### config.mk
export PLATFORM = asap7
export DESIGN_NAME = vga_timing
export DESIGN_NICKNAME = d
export VERILOG_FILES = /design/src/rtl/vga_pkg.sv /design/src/rtl/vga_axis_timing.sv /design/src/rtl/vga_timing.sv
export SDC_FILE = /design/constraint.sdc
export NUM_CORES = 1
export LEC_CHECK = 0
export BUFFER_PORTS_ARGS = -buffer_cell BUFx2_ASAP7_75t_R
export CORE_MARGIN = 1
export CORE_UTILIZATION = 50
export CORNER = TC
export CTS_CLUSTER_DIAMETER = 8
export DETAILED_ROUTE_END_ITERATION = 6
export PLACE_DENSITY_LB_ADDON = 0.3
export REMOVE_ABC_BUFFERS = 1
export SLEW_MARGIN = 30
export SYNTH_ARGS = -nofsm -noshare
export SYNTH_HDL_FRONTEND = slang
export SYNTH_SLANG_ARGS = --single-unit
### constraint.sdc
# times in ps, capacitances in fF
create_clock -name clk -period 320 [get_ports clk]
set_input_delay 48 -clock clk [delete_from_list [all_inputs] [get_ports clk]]
set_output_delay 48 -clock clk [all_outputs]
set_load 3 [all_outputs]
### src/rtl/vga_pkg.sv
// vga_pkg: raster timing constants for 800x600@60 (40 MHz pixel clock) and the shared
// counter type used by the timing generator and every drawing stage downstream.
package vga_pkg;

  localparam int unsigned VGA_CNT_W = 11;

  typedef logic [VGA_CNT_W-1:0] vga_cnt_t;

  // Horizontal: 800 visible, 40 front porch, 128 sync, 88 back porch.
  localparam vga_cnt_t HOR_TOTAL_TIME  = 11'd1056;
  localparam vga_cnt_t HOR_BLANK_START = 11'd800;
  localparam vga_cnt_t HOR_SYNC_START  = 11'd840;
  localparam vga_cnt_t HOR_SYNC_TIME   = 11'd128;

  // Vertical: 600 visible, 1 front porch, 4 sync, 23 back porch (in lines).
  localparam vga_cnt_t VER_TOTAL_TIME  = 11'd628;
  localparam vga_cnt_t VER_BLANK_START = 11'd600;
  localparam vga_cnt_t VER_SYNC_START  = 11'd601;
  localparam vga_cnt_t VER_SYNC_TIME   = 11'd4;

  // True when lo <= x < lo + len. The subtraction wraps for x < lo, giving a value
  // that is never below len for any window that fits in the counter range.
  function automatic logic in_window(input vga_cnt_t x, input vga_cnt_t lo,
                                     input vga_cnt_t len);
    vga_cnt_t d;
    d = x - lo;
    return d < len;
  endfunction

endpackage

### src/rtl/vga_axis_timing.sv
// vga_axis_timing: one raster axis. A wrapping position counter with a carry-out on
// its last position, plus blank and sync flags decoded from the next count and
// registered alongside it so flags always describe the count being shown.
//   clk    in   pixel clock
//   rst_n  in   synchronous reset, active-low
//   en     in   advance by one position this cycle
//   count  out  current position, 0..Total-1
//   carry  out  combinational: en is high and count is at Total-1 (wraps this edge)
//   blnk   out  count >= BlankStart
//   sync   out  SyncStart <= count < SyncStart+SyncTime
module vga_axis_timing
  import vga_pkg::*;
#(
  parameter vga_cnt_t Total      = HOR_TOTAL_TIME,
  parameter vga_cnt_t BlankStart = HOR_BLANK_START,
  parameter vga_cnt_t SyncStart  = HOR_SYNC_START,
  parameter vga_cnt_t SyncTime   = HOR_SYNC_TIME
) (
  input  logic     clk,
  input  logic     rst_n,
  input  logic     en,
  output vga_cnt_t count,
  output logic     carry,
  output logic     blnk,
  output logic     sync
);

  vga_cnt_t count_q, count_d;
  logic     blnk_q, sync_q;
  logic     last;

  assign last  = (count_q == Total - 1'b1);
  assign carry = en & last;

  always_comb begin
    count_d = count_q;
    if (en) begin
      count_d = last ? '0 : count_q + 1'b1;
    end
  end

  // Flags are recomputed from count_d every cycle; with en low count_d equals count_q,
  // so they hold along with the counter.
  always_ff @(posedge clk) begin
    if (!rst_n) begin
      count_q <= '0;
      blnk_q  <= 1'b0;
      sync_q  <= 1'b0;
    end else begin
      count_q <= count_d;
      blnk_q  <= (count_d >= BlankStart);
      sync_q  <= in_window(count_d, SyncStart, SyncTime);
    end
  end

  assign count = count_q;
  assign blnk  = blnk_q;
  assign sync  = sync_q;

endmodule

### src/rtl/vga_timing.sv
// vga_timing: free-running raster timing generator. All outputs are registered and
// aligned to the same pixel.
//   clk        in   pixel clock (40 MHz)
//   rst_n      in   synchronous reset, active-low; overrides en
//   en         in   pixel-advance enable; everything holds while low and sof reads 0
//   hcount     out  horizontal position
//   vcount     out  vertical position
//   hsync      out  active-high horizontal sync
//   vsync      out  active-high vertical sync
//   hblnk      out  horizontal blanking
//   vblnk      out  vertical blanking
//   sof        out  one-cycle pulse while the first (0,0) after a frame wrap is shown
//   frame_cnt  out  completed-frame count, wraps modulo 2^FRAME_CNT_W
// Geometry parameters default to the 800x600@60 constants; overriding them gives a
// smaller raster with identical behaviour.
module vga_timing
  import vga_pkg::*;
#(
  parameter int unsigned FRAME_CNT_W = 16,
  parameter vga_cnt_t HorTotal      = HOR_TOTAL_TIME,
  parameter vga_cnt_t HorBlankStart = HOR_BLANK_START,
  parameter vga_cnt_t HorSyncStart  = HOR_SYNC_START,
  parameter vga_cnt_t HorSyncTime   = HOR_SYNC_TIME,
  parameter vga_cnt_t VerTotal      = VER_TOTAL_TIME,
  parameter vga_cnt_t VerBlankStart = VER_BLANK_START,
  parameter vga_cnt_t VerSyncStart  = VER_SYNC_START,
  parameter vga_cnt_t VerSyncTime   = VER_SYNC_TIME
) (
  input  logic                   clk,
  input  logic                   rst_n,
  input  logic                   en,
  output vga_cnt_t               hcount,
  output vga_cnt_t               vcount,
  output logic                   hsync,
  output logic                   vsync,
  output logic                   hblnk,
  output logic                   vblnk,
  output logic                   sof,
  output logic [FRAME_CNT_W-1:0] frame_cnt
);

  logic h_carry, v_carry;

  vga_axis_timing #(
    .Total      (HorTotal),
    .BlankStart (HorBlankStart),
    .SyncStart  (HorSyncStart),
    .SyncTime   (HorSyncTime)
  ) u_hor (
    .clk   (clk),
    .rst_n (rst_n),
    .en    (en),
    .count (hcount),
    .carry (h_carry),
    .blnk  (hblnk),
    .sync  (hsync)
  );

  // h_carry already includes en, so the vertical axis only steps on enabled line ends.
  vga_axis_timing #(
    .Total      (VerTotal),
    .BlankStart (VerBlankStart),
    .SyncStart  (VerSyncStart),
    .SyncTime   (VerSyncTime)
  ) u_ver (
    .clk   (clk),
    .rst_n (rst_n),
    .en    (h_carry),
    .count (vcount),
    .carry (v_carry),
    .blnk  (vblnk),
    .sync  (vsync)
  );

  logic                   sof_q, sof_d;
  logic [FRAME_CNT_W-1:0] frame_cnt_q, frame_cnt_d;

  // v_carry marks the edge that wraps to (0,0); registering it lines sof up with the
  // counters showing (0,0). Reset never raises v_carry, so no pulse follows reset.
  always_comb begin
    sof_d       = v_carry;
    frame_cnt_d = frame_cnt_q;
    if (v_carry) begin
      frame_cnt_d = frame_cnt_q + 1'b1;
    end
  end

  always_ff @(posedge clk) begin
    if (!rst_n) begin
      sof_q       <= 1'b0;
      frame_cnt_q <= '0;
    end else begin
      sof_q       <= sof_d;
      frame_cnt_q <= frame_cnt_d;
    end
  end

  assign sof       = sof_q;
  assign frame_cnt = frame_cnt_q;

endmodule

### asap7_excerpts/config.mk
# Some lines of asap7/config.mk
# A value set with ?= is a default, which the design's own settings replace.
export DONT_USE_CELLS          = *x1p*_ASAP7* *xp*_ASAP7*
export DONT_USE_CELLS          += SDF* ICG*
export IO_PLACER_H             ?= M4
export IO_PLACER_V             ?= M5
export MIN_ROUTING_LAYER       ?= M2
export MIN_CLK_ROUTING_LAYER   ?= M4
export MAX_ROUTING_LAYER       ?= M7
### asap7_excerpts/tech.lef
# Some lines of asap7/lef/asap7_tech_1x_201209.lef
LAYER M2
  TYPE ROUTING ;
  DIRECTION HORIZONTAL ;
  WIDTH 0.018 ;
  PITCH 0.045 0.036 ;
END M2
LAYER M3
  TYPE ROUTING ;
  DIRECTION VERTICAL ;
  PITCH 0.036 ;
  WIDTH 0.018 ;
END M3
LAYER M4
  TYPE ROUTING ;
  DIRECTION HORIZONTAL ;
  PITCH 0.048 ;
  WIDTH 0.024 ;
END M4
LAYER M5
  TYPE ROUTING ;
  DIRECTION VERTICAL ;
  PITCH 0.048 ;
  WIDTH 0.024 ;
END M5
LAYER M6
  TYPE ROUTING ;
  DIRECTION HORIZONTAL ;
  PITCH 0.064 ;
  WIDTH 0.032 ;
END M6
LAYER M7
  TYPE ROUTING ;
  DIRECTION VERTICAL ;
  PITCH 0.064 ;
  WIDTH 0.032 ;
  TYPE ROUTING ;
  DIRECTION VERTICAL ;
END M7
# Some lines of asap7/lef/asap7sc7p5t_28_R_1x_220121a.lef
SITE asap7sc7p5t
  CLASS CORE ;
  SIZE 0.054 BY 0.270 ;
END asap7sc7p5t
### asap7_excerpts/setRC.tcl
# Some lines of asap7/setRC.tcl
# Resistance in kohm and capacitance in fF, per um of wire. Final timing uses extracted values instead.
set_layer_rc -layer M2 -resistance 4.62311E-02 -capacitance 1.84542E-01
set_layer_rc -layer M3 -resistance 3.63251E-02 -capacitance 1.53955E-01
set_layer_rc -layer M4 -resistance 2.03083E-02 -capacitance 1.89434E-01
set_layer_rc -layer M5 -resistance 1.93005E-02 -capacitance 1.71593E-01
set_layer_rc -layer M6 -resistance 1.18619E-02 -capacitance 1.76146E-01
set_layer_rc -layer M7 -resistance 1.25311E-02 -capacitance 1.47030E-01
set_wire_rc -signal -resistance 3.23151E-02 -capacitance 1.73323E-01
set_wire_rc -clock -resistance 5.13971E-02 -capacitance 1.44549E-01
### asap7_excerpts/cells.lib
/* Parts of the Liberty data used for synthesis and timing (excerpt, values as in the source). It
   holds, for a selection of cell families, the type with the most instances after synthesis of run
   1. Some cells of the worst setup path after synthesis of run 1 are included. Delay tables are
   given for some arcs of that path. The other tables are samples, cut to their first index points.
   All files have the units and conditions of the first. Everything else is left out. */
/* asap7/lib/NLDM/asap7sc7p5t_INVBUF_RVT_TT_nldm_220122.lib.gz */
library (asap7sc7p5t_INVBUF_RVT_TT_nldm_211120) {
  delay_model : table_lookup;
  capacitive_load_unit (1,ff);
  leakage_power_unit : "1pW";
  time_unit : "1ps";
  voltage_unit : "1V";
  nom_temperature : 25;
  nom_voltage : 0.7;
  operating_conditions (PVT_0P7V_25C) {
    process : 1;
    temperature : 25;
    voltage : 0.7;
  }
  lu_table_template (delay_template_7x7_x1) {
    variable_1 : input_net_transition;
    variable_2 : total_output_net_capacitance;
  }
  cell (BUFx6f_ASAP7_75t_R) {
    area : 0.1458;
    pin (Y) {
      direction : output;
      function : "A";
      max_capacitance : 184.32;
      timing () {
        related_pin : "A";
        timing_sense : positive_unate;
        timing_type : combinational;
        cell_fall (delay_template_7x7_x1) {
          index_1 ("5, 10, 20, 40, 80, 160, 320");
          index_2 ("2.88, 5.76, 11.52, 23.04, 46.08, 92.16, 184.32");
          values ( \
            "15.8558, 18.1043, 21.8641, 28.5753, 41.4033, 66.7055, 117.228", \
            "17.6858, 19.9362, 23.7036, 30.4251, 43.2495, 68.5685, 119.083", \
            "21.2604, 23.4789, 27.2467, 33.9522, 46.7578, 72.028, 122.543", \
            "27.2737, 29.6023, 33.501, 40.2615, 53.0502, 78.4474, 128.971", \
            "35.5785, 38.1133, 42.1747, 49.1103, 61.9839, 87.2891, 137.748", \
            "46.8189, 49.6562, 54.0969, 61.3466, 74.2953, 99.6163, 150.213", \
            "62.2754, 65.5446, 70.569, 78.3292, 91.6669, 116.761, 167" \
          );
        }
      }
    }
    pin (A) {
      direction : input;
      capacitance : 1.20287;
    }
  }
  cell (INVx1_ASAP7_75t_R) {
    area : 0.04374;
    leakage_power () {
      value : 51.1588;
    }
    pin (Y) {
      direction : output;
      function : "!A";
      max_capacitance : 46.08;
    }
    pin (A) {
      direction : input;
      capacitance : 0.619928;
    }
  }
}
/* asap7/lib/NLDM/asap7sc7p5t_SEQ_RVT_TT_nldm_220123.lib */
library (asap7sc7p5t_SEQ_RVT_TT_nldm_220123) {
  power_lut_template (passive_power_template_7x1) {
    variable_1 : input_transition_time;
  }
  cell (DFFHQNx1_ASAP7_75t_R) {
    area : 0.2916;
    leakage_power () {
      value : 229.737;
    }
    pin (QN) {
      direction : output;
      function : "IQN";
      max_capacitance : 46.08;
    }
    pin (CLK) {
      direction : input;
      capacitance : 0.474736;
      internal_power () {
        when : "(!D * !QN)";
        fall_power (passive_power_template_7x1) {
          index_1 ("5, 10");
          values ( \
            "0.573837, 0.570405" \
          );
        }
      }
    }
    pin (D) {
      direction : input;
      capacitance : 0.558822;
    }
    ff (IQN,IQNN) {
      clocked_on : "CLK";
      next_state : "!D";
    }
  }
}
/* asap7/lib/NLDM/asap7sc7p5t_SIMPLE_RVT_TT_nldm_211120.lib.gz */
library (asap7sc7p5t_SIMPLE_RVT_TT_nldm_211120) {
  lu_table_template (delay_template_7x7_x1) {
    variable_1 : input_net_transition;
    variable_2 : total_output_net_capacitance;
  }
  cell (AND3x1_ASAP7_75t_R) {
    area : 0.08748;
    leakage_power () {
      value : 100.76;
    }
    pin (Y) {
      direction : output;
      function : "(A * B * C)";
      max_capacitance : 46.08;
    }
    pin (A) {
      direction : input;
      capacitance : 0.589755;
    }
    pin (B) {
      direction : input;
      capacitance : 0.553015;
    }
    pin (C) {
      direction : input;
      capacitance : 0.55229;
    }
  }
  cell (AND3x2_ASAP7_75t_R) {
    area : 0.10206;
    pin (Y) {
      direction : output;
      function : "(A * B * C)";
      max_capacitance : 92.16;
      timing () {
        related_pin : "B";
        timing_sense : positive_unate;
        timing_type : combinational;
        cell_rise (delay_template_7x7_x1) {
          index_1 ("5, 10, 20, 40, 80, 160, 320");
          index_2 ("1.44, 2.88, 5.76, 11.52, 23.04, 46.08, 92.16");
          values ( \
            "27.904, 32.1262, 39.1463, 51.4735, 74.7174, 120.482, 211.726", \
            "29.0595, 33.2905, 40.3121, 52.6386, 75.8912, 121.662, 212.906", \
            "31.3807, 35.5937, 42.6091, 54.9426, 78.1903, 123.965, 215.21", \
            "35.785, 40.0174, 47.0362, 59.3252, 82.5819, 128.347, 219.592", \
            "42.7308, 47.1305, 54.3106, 66.9038, 90.23, 136.007, 227.258", \
            "52.5649, 57.1398, 64.5052, 77.1534, 100.608, 146.65, 237.858", \
            "66.2112, 71.3897, 79.162, 92.08, 115.594, 161.449, 252.999" \
          );
        }
      }
    }
    pin (A) {
      direction : input;
      capacitance : 0.590458;
    }
    pin (B) {
      direction : input;
      capacitance : 0.550805;
    }
    pin (C) {
      direction : input;
      capacitance : 0.584114;
    }
  }
  cell (OR5x1_ASAP7_75t_R) {
    area : 0.11664;
    pin (Y) {
      direction : output;
      function : "(A) + (B) + (C) + (D) + (E)";
      max_capacitance : 46.08;
      timing () {
        related_pin : "C";
        timing_sense : positive_unate;
        timing_type : combinational;
        cell_fall (delay_template_7x7_x1) {
          index_1 ("5, 10, 20, 40, 80, 160, 320");
          index_2 ("0.72, 1.44, 2.88, 5.76, 11.52, 23.04, 46.08");
          values ( \
            "43.0348, 47.5751, 54.8242, 66.6973, 87.219, 125.387, 200.241", \
            "44.1317, 48.6544, 55.9246, 67.7961, 88.3239, 126.508, 201.35", \
            "46.1618, 50.6988, 57.9767, 69.8347, 90.3825, 128.526, 203.373", \
            "50.0224, 54.5835, 61.8386, 73.7033, 94.2386, 132.428, 207.255", \
            "56.4011, 61.1034, 68.5777, 80.5696, 101.269, 139.418, 214.275", \
            "65.8652, 70.776, 78.4537, 90.8087, 111.851, 150.493, 225.353", \
            "80.3674, 85.7189, 93.9004, 106.673, 128.13, 166.921, 242.318" \
          );
        }
      }
    }
    pin (A) {
      direction : input;
      capacitance : 0.516661;
    }
    pin (B) {
      direction : input;
      capacitance : 0.469667;
    }
    pin (C) {
      direction : input;
      capacitance : 0.468006;
    }
    pin (D) {
      direction : input;
      capacitance : 0.468636;
    }
    pin (E) {
      direction : input;
      capacitance : 0.505944;
    }
  }
}
Cells and area after synthesis of run 1, for the excerpt's cell types
- cells by type (cell type ; count ; total area (µm²)):
    DFFHQNx1 ; 43 ; 12.539
    INVx1 ; 42 ; 1.837
    AND3x1 ; 24 ; 2.100
    OR5x1 ; 8 ; 0.933
    BUFx6f ; 3 ; 0.437
    AND3x2 ; 2 ; 0.204
    other types (22) ; 133 ; 13.851
    all cells ; 255 ; 31.901

Slew, load and delay along the worst setup path after synthesis of run 1
OpenSTA, ideal clock, no wires.
- path kind: register -> register
- launch clock arrival: 0.0 ps
- arcs (cell type ; pins ; edge in and out ; input slew (ps) ; fanout ; output load (fF) ; cell delay (ps)):
    DFFHQNx1 ; CLK to QN ; rise to rise ; 0.0 ; 6 ; 4.46 ; 65.3
    INVx2 ; A to Y ; rise to fall ; 50.1 ; 3 ; 4.44 ; 22.9
    OR5x1 ; B to Y ; fall to fall ; 25.7 ; 1 ; 1.20 ; 47.8
    BUFx6f ; A to Y ; fall to fall ; 19.9 ; 10 ; 5.23 ; 23.0
    OR5x1 ; C to Y ; fall to fall ; 10.8 ; 2 ; 1.76 ; 50.4
    BUFx6f ; A to Y ; fall to fall ; 23.8 ; 10 ; 6.89 ; 25.4
    OR5x1 ; D to Y ; fall to fall ; 12.8 ; 4 ; 3.56 ; 61.0
    OAI21x1 ; A2 to Y ; fall to rise ; 36.0 ; 1 ; 0.55 ; 16.2
    AND3x2 ; B to Y ; rise to rise ; 18.5 ; 1 ; 0.56 ; 28.4
- arrival time: 340.4 ps
- data required time: 299.8 ps
- slack: -40.6 ps

==> results of run 1 <==
-- flip-flops by register name (all words and copies together), names as in the netlist --
name / flops
sof: 1
u_hor.sync: 1
u_ver.count: 11
u_hor.blnk: 1
u_hor.count: 11
u_ver.sync: 1
u_ver.blnk: 1
frame_cnt: 16
-- kinds of logic (layout without fill, tap and decap cells) --
family	after synthesis	in the layout	synth area share
compound gates	26	26	0.0932
xor+xnor	15	15	0.0759
buf+inv	59	145	0.108
flops	43	43	0.393
simple gates	112	112	0.330
-- stage by stage --
stage	total power, mW	hold slack [ps]	area, um2	utilization
2_1_floorplan	0.170	49.9	30.5	-
3_3_place_gp	0.175	69.8	38.8	0.625
3_5_place_dp	0.175	70.9	38.8	0.625
4_1_cts	0.276	12.9	40.3	0.649
5_1_grt	0.281	12.2	40.9	0.658
6_report	0.275	13.3	40.9	0.658
-- cell type report --
cell class / instances / area [um2] / area share
multi-input cells: 153 / 16.2 / 0.395
flip-flops and latches: 43 / 12.5 / 0.307
repair buffers: 92 / 7.51 / 0.184
inverters: 45 / 2.01 / 0.0492
well taps: 58 / 1.69 / 0.0414
clock buffers: 8 / 0.977 / 0.0239
-- layer usage --
| metal | vias up | routed length, um |
|---|---|---|
| M2 | 1272 | 218 |
| M1 | 1011 | - |
| M3 | 123 | 278 |
| M7 | - | 0 |
| M6 | 0 | 0 |
| M4 | 32 | 48 |
| M5 | 0 | 22 |
-- what timing repair did --
action                     4_1_cts  5_1_grt
pin swaps                        6       10
hold buffers                     0        0
setup buffers                    6        3
gates resized for setup          0        4
setup endpoints to repair       13       14
-- cell usage in the layout (no fill, tap or decap) --
master    Yosys  routed
AO32x1        1       1
AND2x4        0       1
AND3x2        2       2
AND2x2       16      15
OAI21x1      14      14
XNOR2x1       1       1
OR5x1         8       8
OR5x2         1       1
OR4x1        12      12
INVx1        42      42
AOI211x1      1       1
NAND2x1      12      12
DFFHQNx1     43      43
OR3x1        15      15
AND4x1        2       2
BUFx2        10      50
BUFx10        0       3
AND3x1       24      24
BUFx3         0      45
OR2x2        12      12
NAND3x1       1       1
NAND2x2       1       1
AOI21x1       3       3
OA211x2       3       3
AO21x1        4       4
BUFx6f        3       2
AND5x1        3       2
NOR2x1        3       3
INVx2         3       3
AND5x2        0       1
XNOR2x2      14      14
-- critical path: cells and delay by family (launching register included) --
family,cells,cell delay (ps)
buffers and inverters,2,40
flip-flops,1,66
AND/OR/NAND/NOR,4,179
XOR/XNOR,1,31
-- path summary, 6_finish.rpt --
path	slack, ps	cells past startpoint	endpoint
worst max-delay path	-9	7	frame_cnt[6]
worst min-delay path	13	2	u_hor.count[8]
worst max register to register	-9	7	frame_cnt[6]
worst min register to register	69	2	frame_cnt[15]
-- power by group through the flow --
stage / Clock, mW / Sequential (mW) / Combinational, mW
6_report: 0.107 / 0.159 / 0.00963
5_1_grt: 0.112 / 0.159 / 0.0102
4_1_cts: 0.108 / 0.159 / 0.00907
3_5_place_dp: 0 / 0.166 / 0.00888
3_3_place_gp: 0 / 0.166 / 0.00885
2_1_floorplan: 0 / 0.166 / 0.00408
==> impl_metrics.csv, run 1 <==
group,metric,value,unit
status,status,"finished with violations",
status,violations,"negative setup slack",
timing,finalHoldViolations,0,
yosys,syn_avg_cell_area,0.125,um2
final_layout,fillerInstances,336,
placement,place_ws,-17.3,ps
hold_path,hold_class,"input pin to flip-flop",
floorplanning,rows,29,
yosys,synthDominantCellAreaShare,0.393,
timing,timing.fmax,3.04,GHz
global_route,m3_usage,0.148,
global_route,use_m4,0.0279,
yosys,ys_top_cells_by_area,"DFFHQNx1, XNOR2x2, AND3x1",
detailed_routing,routedWlPerCell,1.42,um
placement,gp_congestion,0.519,
flow_run,drv_cap,0,
detailed_routing,via_count,2438,
timing,worst_slack,-9.05,ps
power_and_ir_drop,power_frac_clock,0.388,
setup_path,worstReg2RegStart,"u_hor.count[7]",
global_route,gr-usage-m2,0.153,
yosys,async_flop_share,0,
setup_path,startpoint,"u_hor.count[7]",
yosys,synth_cell_type_count,28,
setup_path,cp_max_fo,6,
timing,slew-limit-headroom,0.759,
final_layout,num-nets-final,343,
timing,fin_crit,329,ps
global_route,grt.total_usage,0.0721,
detailed_routing,wl,568,um
setup_path,end_kind,"flip-flop",
placement,dp_cells,382,
detailed_routing,ant_nets,0,
placement,io_buffers,45,
final_layout,antenna_cells,0,
yosys,syn_area,31.9,um2
setup_path,path_class,"flip-flop to flip-flop",
floorplanning,dieWidth,9.99,um
yosys,synth.ff_latch_count,43,
power_and_ir_drop,p_leak,46.8,nW
yosys,synth_top_area_cell,"DFFHQNx1",
setup_path,cp.arrival,373,ps
setup_path,startpoint_type,"flip-flop",
clock_network,cts_buffers,5,
power_and_ir_drop,swShare,0.208,
power_and_ir_drop,vdd_drop_max,0.00204,V
setup_path,cp_cell_sequence,"INVx2 -> OR5x1 -> OR5x1 -> BUFx3 -> OR4x1 -> XNOR2x2 -> AND2x2",
clock_network,htree_levels,2,
hold_path,hp-start,"rst_n",
power_and_ir_drop,p_sw,57.2,uW
floorplanning,core_area,62.2,um2
clock_network,insertion_delay,56,ps
final_layout,drive_above_1_share,0.449,
timing,setup_viol,5,
final_layout,final_cells,399,
global_route,grt_remaining_overflow,0,
timing,worst_pin_slew,77.0,ps
power_and_ir_drop,intPower,218,uW
detailed_routing,drc_errors,0,
global_route,grt_max_degree,30,
timing,fin_worst_skew,6.15,ps
floorplanning,die_area,99.7,um2
clock_network,clk_pin_slew,41,ps
detailed_routing,drtIter0Drc,44,
yosys,syn_inst,255,
clock_network,cts_root_buf,"BUFx2",
final_layout,syn2layout_area_growth,28.2,%
setup_path,cpPeakStageDelay,66,ps
setup_path,cp.required,364,ps
global_route,grt_pass1_wl,950,um
yosys,seq_area_frac_synth,0.393,
floorplanning,die_h,9.99,um
yosys,ys_warn_count,1,
clock_network,cts_max_path_buffers,2,
detailed_routing,via_per_inst,6.11,
clock_network,clock-sinks,43,
global_route,top_usage_layer,"M2",
timing,final.setup.tns,-19.7,ps
placement,place_hpwl,434,um
power_and_ir_drop,pwr-share-seq,0.577,
global_route,first_global_vias,2292,
detailed_routing,dr.pass1.iters,2,
timing,report.final.slew_viol_count,0,
floorplanning,initial_core_util,0.513,
setup_path,crit_path_frequent_cell,"OR5x1",
yosys,synth_common_cells,"DFFHQNx1, INVx1, AND3x1",
timing,finalCritPeriodShare,1.03,
clock_network,cts_tree,"done",
power_and_ir_drop,p_comb_frac,0.035,
yosys,synth_top_flop_cell,"DFFHQNx1",
yosys,synth.most_common_cell,"DFFHQNx1",
floorplanning,pin_count,46,
setup_path,cp_slowest_cell,"DFFHQNx1",
timing,rsz0062_at_grt,"yes",
power_and_ir_drop,powerDensity,6730,nW/um2
No activity file was read; power rests on OpenSTA's default activity.
==> run 2, diff against run 1 <==
CORE_ASPECT_RATIO = 0.6   (was unset)
==> impl_metrics.csv, run 2 (synthesis gave the netlist of run 1 again) <==
group,metric,value,unit
status,status,"finished with violations",
status,violations,"negative setup slack",
global_route,grt_max_degree,25,
placement,dp_cells,375,
global_route,grt.total_usage,0.0754,
hold_path,hold_class,"input pin to flip-flop",
detailed_routing,via_per_inst,6.40,
clock_network,clk_pin_slew,36,ps
clock_network,clock-sinks,43,
detailed_routing,dr.pass1.iters,2,
setup_path,path_class,"flip-flop to flip-flop",
setup_path,ff2ff_path_depth,7,
detailed_routing,dr_wl_m3,270,um
setup_path,r2r_slack,-3,ps
detailed_routing,m2_length,264,um
detailed_routing,via_count,2507,
timing,slew-limit-headroom,0.754,
clock_network,insertion_delay,56,ps
setup_path,cp_cell_sequence,"OR2x2 -> OR5x2 -> OR5x1 -> BUFx3 -> OR4x1 -> XNOR2x2 -> AND2x2",
setup_path,cp_slowest_cell,"DFFHQNx1",
final_layout,fillerInstances,360,
timing,finalHoldViolations,0,
floorplanning,rows,22,
global_route,grt_pass1_wl,982,um
clock_network,cts_tree,"done",
clock_network,htree_levels,2,
timing,worst_pin_slew,78.9,ps
timing,setup_viol,3,
setup_path,cp.depth,7,
final_layout,final_cell_mix,"BUFx3, BUFx2, DFFHQNx1",
hold_path,worst_hold_path.endpoint,"u_hor.count[3]",
timing,holdWs,24.1,ps
floorplanning,die_h,8.19,um
setup_path,worstReg2RegStart,"u_hor.count[1]",
detailed_routing,drtIter0Drc,36,
setup_path,cpPeakStageDelay,59,ps
timing,report.final.slew_viol_count,0,
placement,place_hpwl,500,um
detailed_routing,ant_nets,0,
final_layout,multi_input_area,15.9,um2
clock_network,cts_root_buf,"BUFx2",
setup_path,cp_max_fo,4,
final_layout,ff_latch_area,12.5,um2
timing,rsz0062_at_grt,"yes",
timing,fin_crit,323,ps
timing,worst_slack,-3.22,ps
final_layout,drive_above_1_share,0.457,
global_route,grt_remaining_overflow,0,
timing,finalCritPeriodShare,1.01,
power_and_ir_drop,powerDensity,6260,nW/um2
floorplanning,dieWidth,12.3,um
detailed_routing,wl,621,um
setup_path,r2r_end,"frame_cnt[6]",
timing,fin_worst_skew,6.48,ps
power_and_ir_drop,p_leak,47.3,nW
floorplanning,initial_core_util,0.523,
flow_run,drv_cap,0,
final_layout,final_common_cell,"BUFx3",
setup_path,cp.arrival,369,ps
setup_path,startpoint_type,"flip-flop",
detailed_routing,wl_m4,66,um
setup_path,crit_family,"simple AND/OR/NAND/NOR gates",
placement,gp_congestion,0.589,
clock_network,cts_max_path_buffers,2,
final_layout,num-nets-final,350,
setup_path,cp.required,366,ps
clock_network,ctsHoldBuffers,0,
floorplanning,core_area,60.9,um2
final_layout,final_cells,392,
final_layout,syn2layout_area_growth,27.1,%
clock_network,cts_buffers,5,
detailed_routing,routedWlPerCell,1.58,um
final_layout,antenna_cells,0,
floorplanning,pin_count,46,
global_route,first_global_vias,2249,
setup_path,critPathBufInv,1,
power_and_ir_drop,vdd_drop_max,0.00311,V
timing,timing.fmax,3.09,GHz
hold_path,hp-start,"rst_n",
detailed_routing,drc_errors,0,
placement,io_buffers,45,
final_layout,largest_register_ffs,16,
setup_path,end_kind,"flip-flop",
floorplanning,die_area,101,um2
hold_path,min_path_cells,2,
==> run 2: cell types whose count changed in the layout (fill, tap and decap cells not counted), sizes merged <==
cell and delta:
BUF +7
==> run 2: power breakdown <==
group          switching [mW]  total [mW]  leakage (nW)  internal, mW
Clock                  0.0499      0.0849         0.784        0.0351
Sequential           0.000369       0.159          9.41         0.158
Combinational         0.00524     0.00976          37.1       0.00448
Total                  0.0555       0.254          47.3         0.198
==> run 2: final cells by class <==
| type | count | area share |
|---|---|---|
| clock buffer | 8 | 0.0176 |
| inverter | 45 | 0.0496 |
| timing repair buffer | 99 | 0.199 |
| multi-input combinational | 153 | 0.393 |
| sequential | 43 | 0.309 |
| tap | 44 | 0.0317 |
==> run 2: how the worst max path moves through the flow <==
| stage | startpoint | endpoint |
|---|---|---|
| 3_3_place_gp | en | frame_cnt[6] |
| 5_1_grt | u_hor.count[0] | frame_cnt[6] |
| 6_report | u_hor.count[1] | frame_cnt[6] |
| 3_5_place_dp | en | frame_cnt[6] |
| 4_1_cts | u_hor.count[0] | frame_cnt[6] |
| 2_1_floorplan | u_hor.count[0] | frame_cnt[8] |
==> run 2: routing by layer <==
| metal | part of all wire | vias up | track usage |
|---|---|---|---|
| M1 | - | 1025 | - |
| M2 | 0.43 | 1307 | 0.188 |
| M3 | 0.43 | 138 | 0.135 |
| M4 | 0.11 | 37 | 0.0269 |
| M5 | 0.031 | 0 | 0.0202 |
| M6 | 0 | 0 | 0 |
| M7 | 0 | - | 0 |
==> run 2: timing repair <==
item / CTS / global route
setup buffers: 5 / 4
gates resized for setup: 0 / 0
setup endpoints to repair: 13 / 11
pin swaps: 5 / 9
==> run 2: worst reg2reg max path, stage by stage, from the launching register on <==
cell,delay (ps)
DFFHQNx1,59
OR2x2,28
OR5x2,50
OR5x1,55
BUFx3,28
OR4x1,44
XNOR2x2,32
AND2x2,19
==> run 2: stage by stage <==
| step | cell area, um2 | setup TNS (ps) | setup WS, ps | power (mW) | util |
|---|---|---|---|---|---|
| detailed placement | 39.0 | -130 | -25.6 | 0.175 | 0.640 |
| CTS | 40.2 | -17.3 | -9.39 | 0.253 | 0.659 |
| global placement | 39.0 | -63.7 | -17.8 | 0.175 | 0.640 |
| floorplan | 30.5 | -539 | -58.9 | 0.170 | - |
| global route | 40.5 | -45.6 | -13.3 | 0.258 | 0.665 |
| finish | 40.5 | -5.98 | -3.22 | 0.254 | 0.665 |
==> run 3, diff against run 2 <==
CORE_MARGIN = 1.2   (was 1)
GPL_TIMING_DRIVEN = 0   (was unset)
==> impl_metrics.csv, run 3 (synthesis gave the netlist of run 1 again) <==
group,metric,value,unit
timing,slew-limit-headroom,0.600,
final_layout,postLayoutCellArea,38.4,um2
power_and_ir_drop,p_leak,42.8,nW
placement,place_hpwl,425,um
timing,holdWs,28.6,ps
flow_run,drv_cap,0,
timing,final.setup.tns,-95.4,ps
power_and_ir_drop,p_comb_frac,0.036,
final_layout,num-nets-final,324,
final_layout,drive_above_1_share,0.435,
hold_path,hold_class,"input pin to flip-flop",
timing,setup_viol,11,
setup_path,cp_cell_sequence,"OR2x2 -> OR2x2 -> OR5x2 -> OR5x1 -> OAI21x1 -> AND3x2",
global_route,grt_pass1_wl,962,um
timing,report.final.slew_viol_count,0,
power_and_ir_drop,power_frac_clock,0.321,
detailed_routing,drtIter0Drc,44,
power_and_ir_drop,powerDensity,6430,nW/um2
placement,place_ws,-88.9,ps
timing,finalCritPeriodShare,1.04,
timing,worst_pin_slew,128,ps
power_and_ir_drop,intPower,193,uW
final_layout,final_common_cell,"BUFx2",
floorplanning,core_area,60.9,um2
power_and_ir_drop,pwr-share-seq,0.643,
clock_network,cts_max_path_buffers,2,
global_route,grt.total_usage,0.0656,
timing,fin_worst_skew,5.77,ps
placement,io_buffers,45,
setup_path,path_class,"flip-flop to flip-flop",
detailed_routing,via_per_inst,6.41,
floorplanning,dieWidth,12.7,um
placement,dp_cells,330,
status,violations,"negative setup slack",
clock_network,cts_tree,"done",
setup_path,cp_slowest_cell,"DFFHQNx1",
detailed_routing,via_count,2345,
floorplanning,die_area,109,um2
detailed_routing,drc_errors,0,
power_and_ir_drop,vdd_drop_max,0.00304,V
setup_path,cpPeakStageDelay,72,ps
timing,worst_slack,-13.1,ps
floorplanning,pin_count,46,
final_layout,final_cell_mix,"BUFx2, INVx1, DFFHQNx1",
detailed_routing,routedWlPerCell,1.60,um
setup_path,cp.arrival,375,ps
setup_path,end_kind,"flip-flop",
final_layout,final_cells,366,
global_route,grt_remaining_overflow,0,
timing,fin_crit,333,ps
setup_path,crit_path_frequent_cell,"OR2x2",
clock_network,insertion_delay,55,ps
final_layout,antenna_cells,0,
clock_network,clk_pin_slew,38,ps
detailed_routing,ant_nets,0,
detailed_routing,dr.pass1.iters,3,
floorplanning,initial_core_util,0.523,
final_layout,fin_util,0.631,
placement,placed_cell_area,35.0,um2
clock_network,cts_root_buf,"BUFx2",
setup_path,cp.required,362,ps
power_and_ir_drop,p_sw,54.6,uW
placement,gp_congestion,0.571,
timing,rsz0062_at_grt,"yes",
clock_network,cts_buffers,5,
status,status,"finished with violations",
global_route,first_global_vias,2102,
clock_network,clock-sinks,43,
final_layout,largest_register_ffs,16,
floorplanning,rows,22,
timing,timing.fmax,3.00,GHz
floorplanning,die_h,8.59,um
global_route,grt_max_degree,39,
power_and_ir_drop,power,247,uW
setup_path,cp_max_fo,5,
setup_path,startpoint_type,"flip-flop",
final_layout,syn2layout_area_growth,20.5,%
detailed_routing,wl,586,um
clock_network,htree_levels,2,
timing,finalHoldViolations,0,
power_and_ir_drop,swShare,0.221,
[run 3: cell types whose count changed in the layout (fill, tap and decap cells not counted), moves of 2 or more]
cell	before	now
BUFx6f	1	3
OR5x2	1	3
OR5x1	8	6
DFFHQNx2	0	4
BUFx3	53	25
DFFHQNx1	43	39
BUFx4f	0	2
[run 3: path summary, 6_finish.rpt]
| kind | start | depth (start not counted) | slack [ps] | to |
|---|---|---|---|---|
| setup / recovery | u_ver.count[0] | 6 | -13 | frame_cnt[15] |
| hold / removal | en | 3 | 29 | u_hor.count[1] |
| setup reg to reg | u_ver.count[0] | 6 | -13 | frame_cnt[15] |
| hold reg to reg | frame_cnt[15] | 2 | 69 | frame_cnt[15] |
[run 3: layout make-up]
cell class                      count  area [um2]
Multi-Input combinational cell    153        16.0
Tap cell                           44        1.28
Clock buffer                        8       0.671
Timing Repair Buffer               73        5.90
Sequential cell                    43        12.6
Fill cell                         344        22.5
Inverter                           45        2.01
[run 3: critical path, delay by kind of cell (launching register included)]
| kind | cells | cell delay [ps] |
|---|---|---|
| AO/OA/AOI/OAI | 1 | 19 |
| flip-flops | 1 | 72 |
| AND/OR/NAND/NOR | 5 | 226 |
[run 3: layer usage]
metal,global-route usage,up-vias,wire (um)
M7,0,-,0
M6,0,0,0
M5,0.0243,0,26
M4,0.0242,33,54
M3,0.107,139,242
M2,0.167,1200,262
M1,-,973,-
[run 3: repair_timing]
| item | 4_1_cts | 5_1_grt |
|---|---|---|
| resized for setup | 7 | 2 |
| setup buffers | 19 | 9 |
| hold buffers | 0 | 0 |
| hold endpoints to repair | 0 | 0 |
| pin swaps | 11 | 8 |
| endpoints found under the setup margin | 20 | 16 |
[run 3: power by group through the flow]
stage          Clock (mW)  Sequential, mW  Combinational [mW]
3_3_place_gp            0           0.166             0.00761
3_5_place_dp            0           0.166             0.00760
4_1_cts            0.0803           0.159             0.00894
5_1_grt            0.0854           0.159             0.00942
6_report           0.0795           0.159             0.00890
2_1_floorplan           0           0.166             0.00408
